## src/rtl/image_buffer_if.sv

```systemverilog
// Bus bundle for image_buffer: write port, random-read request, scan control
// and the registered pixel output stage.
interface image_buffer_if #(
   parameter int pixel_width = 8,
   parameter int coord_width = 4
) ();

   // Handshakes: a read is taken on an edge with rd_req && rd_ready; an output
   // pixel is consumed on an edge with pixel_out_valid && pixel_out_ready, and
   // the pixel plus its flags stay stable while valid is high and ready is low.
   logic                   wr_en;
   logic [coord_width-1:0] wr_x;
   logic [coord_width-1:0] wr_y;
   logic [pixel_width-1:0] wr_data;

   logic                   rd_req;
   logic [coord_width-1:0] rd_x;
   logic [coord_width-1:0] rd_y;
   logic                   rd_ready;

   logic                   scan_start;
   logic                   scan_busy;
   logic                   scan_done;

   logic [pixel_width-1:0] pixel_out;
   logic                   pixel_out_valid;
   logic                   pixel_out_ready;
   logic                   pixel_out_oob;
   logic                   pixel_out_last;

   modport master (
      output wr_en, wr_x, wr_y, wr_data,
      output rd_req, rd_x, rd_y,
      input  rd_ready,
      output scan_start,
      input  scan_busy, scan_done,
      input  pixel_out, pixel_out_valid, pixel_out_oob, pixel_out_last,
      output pixel_out_ready
   );

   modport slave (
      input  wr_en, wr_x, wr_y, wr_data,
      input  rd_req, rd_x, rd_y,
      output rd_ready,
      input  scan_start,
      output scan_busy, scan_done,
      output pixel_out, pixel_out_valid, pixel_out_oob, pixel_out_last,
      input  pixel_out_ready
   );

endinterface

```

## src/rtl/image_buffer.sv

```systemverilog
// Writable img_width x img_height pixel store with random reads and raster-scan streaming.
// Define IMAGE_BUFFER_INIT_EN to preload entry i with (i*17) truncated to pixel_width.
module image_buffer #(
   parameter int img_width   = 4,
   parameter int img_height  = 4,
   parameter int pixel_width = 8,
   parameter int coord_width = 4
) (
   input  logic       clk,
   input  logic       reset,
   image_buffer_if.slave bus,
   output logic [1:0] dbg_state
);

   localparam int DEPTH = img_width * img_height;
   localparam int CNT_W = (DEPTH > 1) ? $clog2(DEPTH) : 1;
   localparam int MEM_W = DEPTH * pixel_width;

   localparam logic [1:0] ST_IDLE  = 2'd0;
   localparam logic [1:0] ST_SCAN  = 2'd1;
   localparam logic [1:0] ST_DRAIN = 2'd2;

`ifdef IMAGE_BUFFER_INIT_EN
   function automatic logic [MEM_W-1:0] init_image();
      logic [MEM_W-1:0] img;
      img = '0;
      for (int i = 0; i < DEPTH; i++) begin
         img[i*pixel_width +: pixel_width] = pixel_width'(i * 17);
      end
      return img;
   endfunction

   logic [MEM_W-1:0] mem_q = init_image();
`else
   logic [MEM_W-1:0] mem_q;
`endif
   logic [MEM_W-1:0] mem_d;

   logic [1:0]             state_q, state_d;
   logic [CNT_W-1:0]       cnt_q, cnt_d;
   logic                   busy_q, busy_d;
   logic                   done_q, done_d;
   logic                   valid_q, valid_d;
   logic [pixel_width-1:0] data_q, data_d;
   logic                   oob_q, oob_d;
   logic                   last_q, last_d;

   logic                   free;
   logic                   rd_ready;
   logic                   wr_in, rd_in;
   logic [31:0]            wr_addr, rd_addr;
   logic [pixel_width-1:0] rd_word, scan_word;
   logic [CNT_W-1:0]       scan_idx;
   logic                   scan_load, scan_last, rd_load;

   always_comb begin
      free     = !valid_q || bus.pixel_out_ready;
      rd_ready = free && (state_q == ST_IDLE);

      wr_in   = (32'(bus.wr_x) < 32'(img_width)) && (32'(bus.wr_y) < 32'(img_height));
      rd_in   = (32'(bus.rd_x) < 32'(img_width)) && (32'(bus.rd_y) < 32'(img_height));
      wr_addr = 32'(bus.wr_y) * 32'(img_width) + 32'(bus.wr_x);
      rd_addr = 32'(bus.rd_y) * 32'(img_width) + 32'(bus.rd_x);

      // The first scan pixel loads on the scan_start edge itself, so the stream
      // starts the cycle after the pulse just like a random read.
      scan_idx  = (state_q == ST_SCAN) ? cnt_q : '0;
      scan_last = (scan_idx == CNT_W'(DEPTH - 1));
      scan_load = free && ((state_q == ST_SCAN) ||
                           ((state_q == ST_IDLE) && bus.scan_start));
      rd_load   = rd_ready && bus.rd_req && !bus.scan_start;
   end

   // Reads see mem_q while writes land in mem_d, giving read-first collisions.
   always_comb begin
      rd_word   = '0;
      scan_word = '0;
      mem_d     = mem_q;
      for (int i = 0; i < DEPTH; i++) begin
         if (rd_addr == 32'(i)) begin
            rd_word = mem_q[i*pixel_width +: pixel_width];
         end
         if (scan_idx == CNT_W'(i)) begin
            scan_word = mem_q[i*pixel_width +: pixel_width];
         end
         if (bus.wr_en && wr_in && (wr_addr == 32'(i))) begin
            mem_d[i*pixel_width +: pixel_width] = bus.wr_data;
         end
      end
   end

   always_comb begin
      state_d = state_q;
      cnt_d   = cnt_q;
      busy_d  = busy_q;
      done_d  = 1'b0;
      valid_d = valid_q;
      data_d  = data_q;
      oob_d   = oob_q;
      last_d  = last_q;

      if (valid_q && bus.pixel_out_ready) begin
         valid_d = 1'b0;
      end

      case (state_q)
         ST_IDLE: begin
            if (bus.scan_start) begin
               state_d = ST_SCAN;
               cnt_d   = '0;
               busy_d  = 1'b1;
            end else if (rd_load) begin
               valid_d = 1'b1;
               data_d  = rd_in ? rd_word : '0;
               oob_d   = !rd_in;
               last_d  = 1'b0;
            end
         end
         ST_SCAN: begin
         end
         ST_DRAIN: begin
            if (valid_q && bus.pixel_out_ready) begin
               state_d = ST_IDLE;
               busy_d  = 1'b0;
               done_d  = 1'b1;
            end
         end
         default: begin
            state_d = ST_IDLE;
            busy_d  = 1'b0;
         end
      endcase

      if (scan_load) begin
         valid_d = 1'b1;
         data_d  = scan_word;
         oob_d   = 1'b0;
         last_d  = scan_last;
         if (scan_last) begin
            state_d = ST_DRAIN;
         end else begin
            state_d = ST_SCAN;
            cnt_d   = scan_idx + CNT_W'(1);
         end
      end
   end

   always_ff @(posedge clk) begin
      mem_q <= mem_d;
   end

   always_ff @(posedge clk) begin
      if (!reset) begin
         state_q <= ST_IDLE;
         cnt_q   <= '0;
         busy_q  <= 1'b0;
         done_q  <= 1'b0;
         valid_q <= 1'b0;
         data_q  <= '0;
         oob_q   <= 1'b0;
         last_q  <= 1'b0;
      end else begin
         state_q <= state_d;
         cnt_q   <= cnt_d;
         busy_q  <= busy_d;
         done_q  <= done_d;
         valid_q <= valid_d;
         data_q  <= data_d;
         oob_q   <= oob_d;
         last_q  <= last_d;
      end
   end

   assign bus.rd_ready        = rd_ready;
   assign bus.scan_busy       = busy_q;
   assign bus.scan_done       = done_q;
   assign bus.pixel_out       = data_q;
   assign bus.pixel_out_valid = valid_q;
   assign bus.pixel_out_oob   = oob_q;
   assign bus.pixel_out_last  = last_q;
   assign dbg_state           = state_q;

endmodule

```

## src/flat_wrapper.sv

```systemverilog
// flat-port wrapper written by rule: the top's interface ports become plain ports
module image_buffer_flat 
#(
   parameter int img_width   = 4,
   parameter int img_height  = 4,
   parameter int pixel_width = 8,
   parameter int coord_width = 4
)
  (clk, reset, dbg_state, bus_wr_en, bus_wr_x, bus_wr_y, bus_wr_data, bus_rd_req, bus_rd_x, bus_rd_y, bus_rd_ready, bus_scan_start, bus_scan_busy, bus_scan_done, bus_pixel_out, bus_pixel_out_valid, bus_pixel_out_oob, bus_pixel_out_last, bus_pixel_out_ready);
  image_buffer_if #(.pixel_width(pixel_width), .coord_width(coord_width)) bus_i ();
  input  logic clk;
  input  logic reset;
  output logic [1:0] dbg_state;
  input wire logic [$bits(bus_i.wr_en)-1:0] bus_wr_en;
  input wire logic [$bits(bus_i.wr_x)-1:0] bus_wr_x;
  input wire logic [$bits(bus_i.wr_y)-1:0] bus_wr_y;
  input wire logic [$bits(bus_i.wr_data)-1:0] bus_wr_data;
  input wire logic [$bits(bus_i.rd_req)-1:0] bus_rd_req;
  input wire logic [$bits(bus_i.rd_x)-1:0] bus_rd_x;
  input wire logic [$bits(bus_i.rd_y)-1:0] bus_rd_y;
  output wire logic [$bits(bus_i.rd_ready)-1:0] bus_rd_ready;
  input wire logic [$bits(bus_i.scan_start)-1:0] bus_scan_start;
  output wire logic [$bits(bus_i.scan_busy)-1:0] bus_scan_busy;
  output wire logic [$bits(bus_i.scan_done)-1:0] bus_scan_done;
  output wire logic [$bits(bus_i.pixel_out)-1:0] bus_pixel_out;
  output wire logic [$bits(bus_i.pixel_out_valid)-1:0] bus_pixel_out_valid;
  output wire logic [$bits(bus_i.pixel_out_oob)-1:0] bus_pixel_out_oob;
  output wire logic [$bits(bus_i.pixel_out_last)-1:0] bus_pixel_out_last;
  input wire logic [$bits(bus_i.pixel_out_ready)-1:0] bus_pixel_out_ready;
  assign bus_i.wr_en = bus_wr_en;
  assign bus_i.wr_x = bus_wr_x;
  assign bus_i.wr_y = bus_wr_y;
  assign bus_i.wr_data = bus_wr_data;
  assign bus_i.rd_req = bus_rd_req;
  assign bus_i.rd_x = bus_rd_x;
  assign bus_i.rd_y = bus_rd_y;
  assign bus_rd_ready = bus_i.rd_ready;
  assign bus_i.scan_start = bus_scan_start;
  assign bus_scan_busy = bus_i.scan_busy;
  assign bus_scan_done = bus_i.scan_done;
  assign bus_pixel_out = bus_i.pixel_out;
  assign bus_pixel_out_valid = bus_i.pixel_out_valid;
  assign bus_pixel_out_oob = bus_i.pixel_out_oob;
  assign bus_pixel_out_last = bus_i.pixel_out_last;
  assign bus_i.pixel_out_ready = bus_pixel_out_ready;
  image_buffer #(.img_width(img_width), .img_height(img_height), .pixel_width(pixel_width), .coord_width(coord_width)) u_core (.clk(clk), .reset(reset), .bus(bus_i), .dbg_state(dbg_state));
endmodule
```

## config.mk

```make
export PLATFORM = asap7
export DESIGN_NAME = image_buffer_flat
export DESIGN_NICKNAME = d
export VERILOG_FILES = /design/src/rtl/image_buffer_if.sv /design/src/rtl/image_buffer.sv /design/src/flat_wrapper.sv
export SDC_FILE = /design/constraint.sdc
export NUM_CORES = 1
export LEC_CHECK = 0
export BUFFER_PORTS_ARGS = -buffer_cell BUFx2_ASAP7_75t_R
export CELL_PAD_IN_SITES_DETAIL_PLACEMENT = 0
export CELL_PAD_IN_SITES_GLOBAL_PLACEMENT = 2
export CORE_MARGIN = 0.5
export CORE_UTILIZATION = 30
export CORNER = BC
export DETAILED_ROUTE_END_ITERATION = 6
export GPL_ROUTABILITY_DRIVEN = 0
export PLACE_DENSITY_LB_ADDON = 0.1
export SLEW_MARGIN = 0
export SYNTH_ARGS = -nofsm -noshare
export SYNTH_HDL_FRONTEND = slang
export SYNTH_SLANG_ARGS = --single-unit
```

## constraint.sdc

```tcl
# times in ps, capacitances in fF
create_clock -name clk -period 290 [get_ports clk]
set_input_delay 29 -clock clk [delete_from_list [all_inputs] [get_ports clk]]
set_output_delay 29 -clock clk [all_outputs]
set_load 2 [all_outputs]
```

**Word level (Yosys, flattened, before mapping)**

Cells that the tools add are included.

- Add/sub/neg operators: 3
- Order comparisons: 4
- Equal/unequal tests: 53
- Multiplexer cells: 60
- Bitwise operators: 3
- Reduce and logical (&&, ||, !) cells: 42

Operators with widths:

| cell | count |
|---|---|
| $eq A32 B4 Y1 const B | 16 |
| $mux W8 | 37 |
| $eq A32 B3 Y1 const B | 8 |
| $eq A32 B2 Y1 const B | 4 |
| $eq A32 B1 Y1 const B | 2 |
| $logic_not A32 Y1 | 2 |
| $eq A4 B4 Y1 const B | 8 |
| $logic_and A1 B1 Y1 | 25 |
| $mux W4 | 5 |
| $eq A4 B3 Y1 const B | 4 |
| $lt A4 B3 Y1 const B | 4 |
| $add A6 B4 Y7 | 2 |
| $mux W1 | 12 |
| $reduce_and A3 Y1 | 4 |
| $eq A4 B2 Y1 const B | 2 |
| $mux W2 | 4 |
| $ne A2 B1 Y1 const B | 3 |
| $pmux W2 S3 | 1 |
| $add A4 B1 Y4 const B | 1 |
| $eq A4 B1 Y1 const B | 1 |
| $logic_not A4 Y1 | 1 |
| $reduce_bool A2 Y1 | 2 |
| $logic_not A1 Y1 | 3 |
| $ne A3 B1 Y1 const B | 1 |
| other kinds (10) | 13 |

- Flip-flop bits (word level): 147
- Output and inout port bits: 16
- Logic and storage cells: 189

**Logic depth before layout (Yosys ltp)**

- Depth in word-level cells: 23
- Gate-level depth with buffers: 10
- Mapped depth without buffers: 8

**Least setup slack after synthesis**

Ideal clock, no wire load.

- Kind: register -> register
- Start point: register u_core.state_q[0] (netlist: u_core.dbg_state[0])
- End point: register u_core.data_q[5] (netlist: u_core.bus.pixel_out[5])
- Library setup time: 13.2 ps
- Arrival time: 230.2 ps
- Setup slack: 46.5 ps
- Cell stages (with the launch flop): 9
- Buffers on the path: 1
- Cell sequence: DFFHQNx1 -> BUFx3 -> OR4x1 -> OR4x1 -> OA222x2 -> OA211x2 -> AND4x1 -> AO21x1 -> AOI21x1

- Cells in the longest elaborated chain, start to end: 20
- Elaborated cells between the ends (all ways): 46

Ends and longest elaborated chain:

| element | line | RTL |
|---|---|---|
| start: declaration | image_buffer.sv:39 | `logic [1:0] state_q, state_d;` |
| start signal: assignment | image_buffer.sv:163 | `state_q <= state_d;` |
| $eq A2 B1 Y1 | image_buffer.sv:67, image_buffer.sv:69 |  |
| $mux W4 | image_buffer.sv:67 | `scan_idx = (state_q == ST_SCAN) ? cnt_q : '0;` |
| $logic_not A4 Y1 | image_buffer.sv:83 | `if (scan_idx == CNT_W'(i)) begin` |
| $mux W8 (16 in a row) | image_buffer.sv:83 |  |
| $mux W8 | image_buffer.sv:134 | `if (scan_load) begin` |
| end signal: assignment | image_buffer.sv:168 | `data_q <= data_d;` |
| end: declaration | image_buffer.sv:44 | `logic [pixel_width-1:0] data_q, data_d;` |

Several ways; a longest one is shown, not always the timed one.
A chain may end at the register's enable or synchronous reset.

**Final worst setup path**

- Start point: register u_core.state_q[1] (netlist: u_core.dbg_state[1])
- End point: register u_core.data_q[1] (netlist: u_core.bus.pixel_out[1])

The elaborated chain is that of the path after synthesis.

==> impl_results.md <==
* Synth Cell Area at 118 um2
* Cells after Synth at 902
* Antenna-violating nets left at 0
* Clock Tree Buf Depth at 2
* CP startpoint: u_core.dbg_state[1]$_SDFFE_PN0P_
* Max-cap violations at 0
* # Post-CTS Setup Buffers at 0
* IO Port Bufs at 45
* Critical path required time at 340 ps
* Area delta synth->final at 9.26%
* Detailed Route WL at 3840 um
* Average wire per standard cell at 3.51 um
* Crit path kind: flop to flop
* Post-Syn Nets at 932
* Worst-Skew Late Latency at 65 ps
* # IOs at 46
* CTS resizes at 0
* R2r startpoint: u_core.dbg_state[1]$_SDFFE_PN0P_
* Reg2reg path depth at 8
* Final hold slack at 2.99 ps
* Post-synth top flop: DFFHQNx1
* Largest net degree at the start of global routing at 17
* DR DRC count at 0
* FFs w/ async S/R, synth at 0%
* Detailed Route Iter0 Violations at 196
* Critical path endpoint: u_core.bus.pixel_out[1]$_SDFFE_PN0P_
* Initial Util at 30.3%
* Skew final at 3.81 ps
* Die X-Extent at 20.8 um
* Top achievable clock speed at 3620 MHz
* Worst slew margin at 62.5%
* Routed vias at 9217
* Pre-antenna DRT Iters at 4
* ANT cells at 0
* Avg Cell Area, Syn at 0.130 um2
* TritonCTS Buffers at 17
* DP Wirelength at 2880 um
* Worst slew pin tran at 120 ps
* Max FO, Critical Path at 8
* Worst Path Arrival at 326 ps
* Seq/Total Area, Yosys at 36.5%
* Top post-synthesis cells by area: DFFHQNx1, OA21x2, AO21x1
* Layout Nets at 968
* Synthesized flop and latch total at 147
* Row count at 73
* Setup crit end kind: flop
* Top cell type's share of synthesized area at 36.5%
* Fin. Hold Viols at 0
* Number of global-route vias before repair at 7920
* Leakage at 0.0864 uW
* H-Tree Depth at 4
* Number of vias per cell at 8.41
* Total track usage at 10.7%
* Final setup fails at 0
* Fin crit share at 95.3%
* Sink Count at 147
* Setup TNS at 0 ps
* Post-synth top area cell: DFFHQNx1
* R2R Path End: u_core.bus.pixel_out[1]$_SDFFE_PN0P_
* Unrepaired setup endpoints after global routing: false
* CP Launch Type: flop
* CTS tree: done
* Warnings, synthesis at 1
* Distinct cells, synth at 41
* Pins Over Slew Limit at 0
* Grt ovf at 0
* Core ar. at 388 um2
* Chip height at 20.8 um
* Final Critical Period at 276 ps
* CTS Root Cell: BUFx4
* Status: completed
* R2r setup slk at 14 ps
* First-pass GRT wire length at 5370 um
* Maximum VDD drop at 0.00421 V
* CTS clk-pin slew, worst paths at 13 ps
* Share of post-route cells with drive strength above 1 at 37.9%
* Die ar. at 433 um2
* Worst min path class: input port to flop
* Power Dens Cells at 15800 nW/um2
-- flip-flops by register name (all words and copies together) (netlist names) --
register	count
u_core.mem_q	128
u_core.bus.pixel_out	8
u_core.cnt_q	4
u_core.dbg_state	2
u_core.bus.pixel_out_last	1
u_core.bus.pixel_out_oob	1
u_core.bus.pixel_out_valid	1
u_core.bus.scan_busy	1
u_core.bus.scan_done	1
-- per-stage QoR --
step	instances	total power, uW	area [um2]	util (%)	setup WS, ps
floorplan	902	1180	118	-	46.5
global placement	1056	1250	122	31.5	24.8
detailed placement	1056	1250	122	31.5	24.4
CTS	1096	2040	128	33.1	18.4
global route	1096	2080	128	33.1	9.95
finish	1096	2030	128	33.1	13.7
-- kinds of logic (layout without fill, tap and decap cells) --
kind of cell	count (synthesis)	in the layout	share of synthesized area, %
simple gates	307	307	23.8
flops	147	147	36.5
compound gates	348	348	33.5
xor+xnor	6	6	0.831
buf+inv	94	142	5.42
-- synthesized netlist by cell type, types with 14 or more instances --
cell type	number
AND2x2	16
AO21x1	110
BUFx2	48
DFFHQNx1	147
INVx1	34
NAND2x1	83
NOR2x1	82
OA211x2	28
OA21x2	96
OA222x2	14
OA22x2	44
OR2x2	37
OR3x1	38
OR4x1	16
-- metal layers --
layer	global-route usage, %	wire (um)	vias to the layer above
M5	2.17	84	0
M7	0	0	-
M4	2.44	245	70
M2	26.1	1670	5266
M6	0	0	0
M3	21.2	1840	526
M1	-	-	3355
-- critical path, stage by stage (launching register included) --
cell and delay [ps]:
DFFHQNx1 60, NAND2x1 22, OR4x1 49, OA22x2 26, OA211x2 26, AO221x1 21
OA211x2 27, OA21x2 18, OAI22x1 9
-- power by group --
part           leakage, uW  internal (uW)  switching (uW)
sequential          0.0194            863            73.6
combinational       0.0620            154             134
clock              0.00502            469             334
total               0.0864           1490             542
-- layout make-up --
class	instances	area [um2]
clock buffers	23	4.65
inverters	36	1.62
multi-input cells	661	68.4
repair buffers	75	5.77
well taps	146	4.26
fillers	1875	260
clock inverters	8	0.962
flip-flops and latches	147	42.9
-- cells in the final DEF, fill, tap and decap left out, drive strengths merged, types with 3 or more instances in the layout --
cell type,Yosys,routed
DFFHQN,147,147
AO21,110,110
BUF,58,98
OA21,96,96
NAND2,84,84
NOR2,82,82
OA22,44,44
INV,36,43
OR3,39,39
OR2,37,37
OA211,28,28
OR4,17,17
AND2,16,16
OA222,14,14
AND3,11,11
AO221,10,10
AND4,10,10
AOI21,9,9
AO32,8,8
OAI21,7,7
OAI22,7,7
AND5,5,5
AO22,5,5
OR5,4,4
OA33,4,4
XOR2,3,3
AO31,3,3
AOI221,3,3
XNOR2,3,3
-- what timing repair did --
item | 4_1_cts | 5_1_grt
hold buffers | 9 | 0
endpoints found under the hold margin | 35 | 0
endpoints found under the setup margin | 0 | 0
-- how the worst min path moves through the flow --
| stage | slack (ps) | depth (start not counted) | start | end |
|---|---|---|---|---|
| 5_1_grt | 0.7 | 2 | bus_wr_data[0] | u_core.mem_q[80]$_DFFE_PP_ |
| 6_report | 3 | 2 | bus_wr_data[0] | u_core.mem_q[96]$_DFFE_PP_ |
| 4_1_cts | 1 | 4 | bus_pixel_out_ready | u_core.bus.pixel_out_valid$_SDFF_PN0_ |
| 3_3_place_gp | 48 | 2 | u_core.mem_q[92]$_DFFE_PP_ | u_core.mem_q[92]$_DFFE_PP_ |
| 2_1_floorplan | 33 | 1 | bus_wr_data[0] | u_core.mem_q[120]$_DFFE_PP_ |
| 3_5_place_dp | 48 | 2 | u_core.mem_q[92]$_DFFE_PP_ | u_core.mem_q[92]$_DFFE_PP_ |
Note: power is estimated with default switching activity, not from simulation.
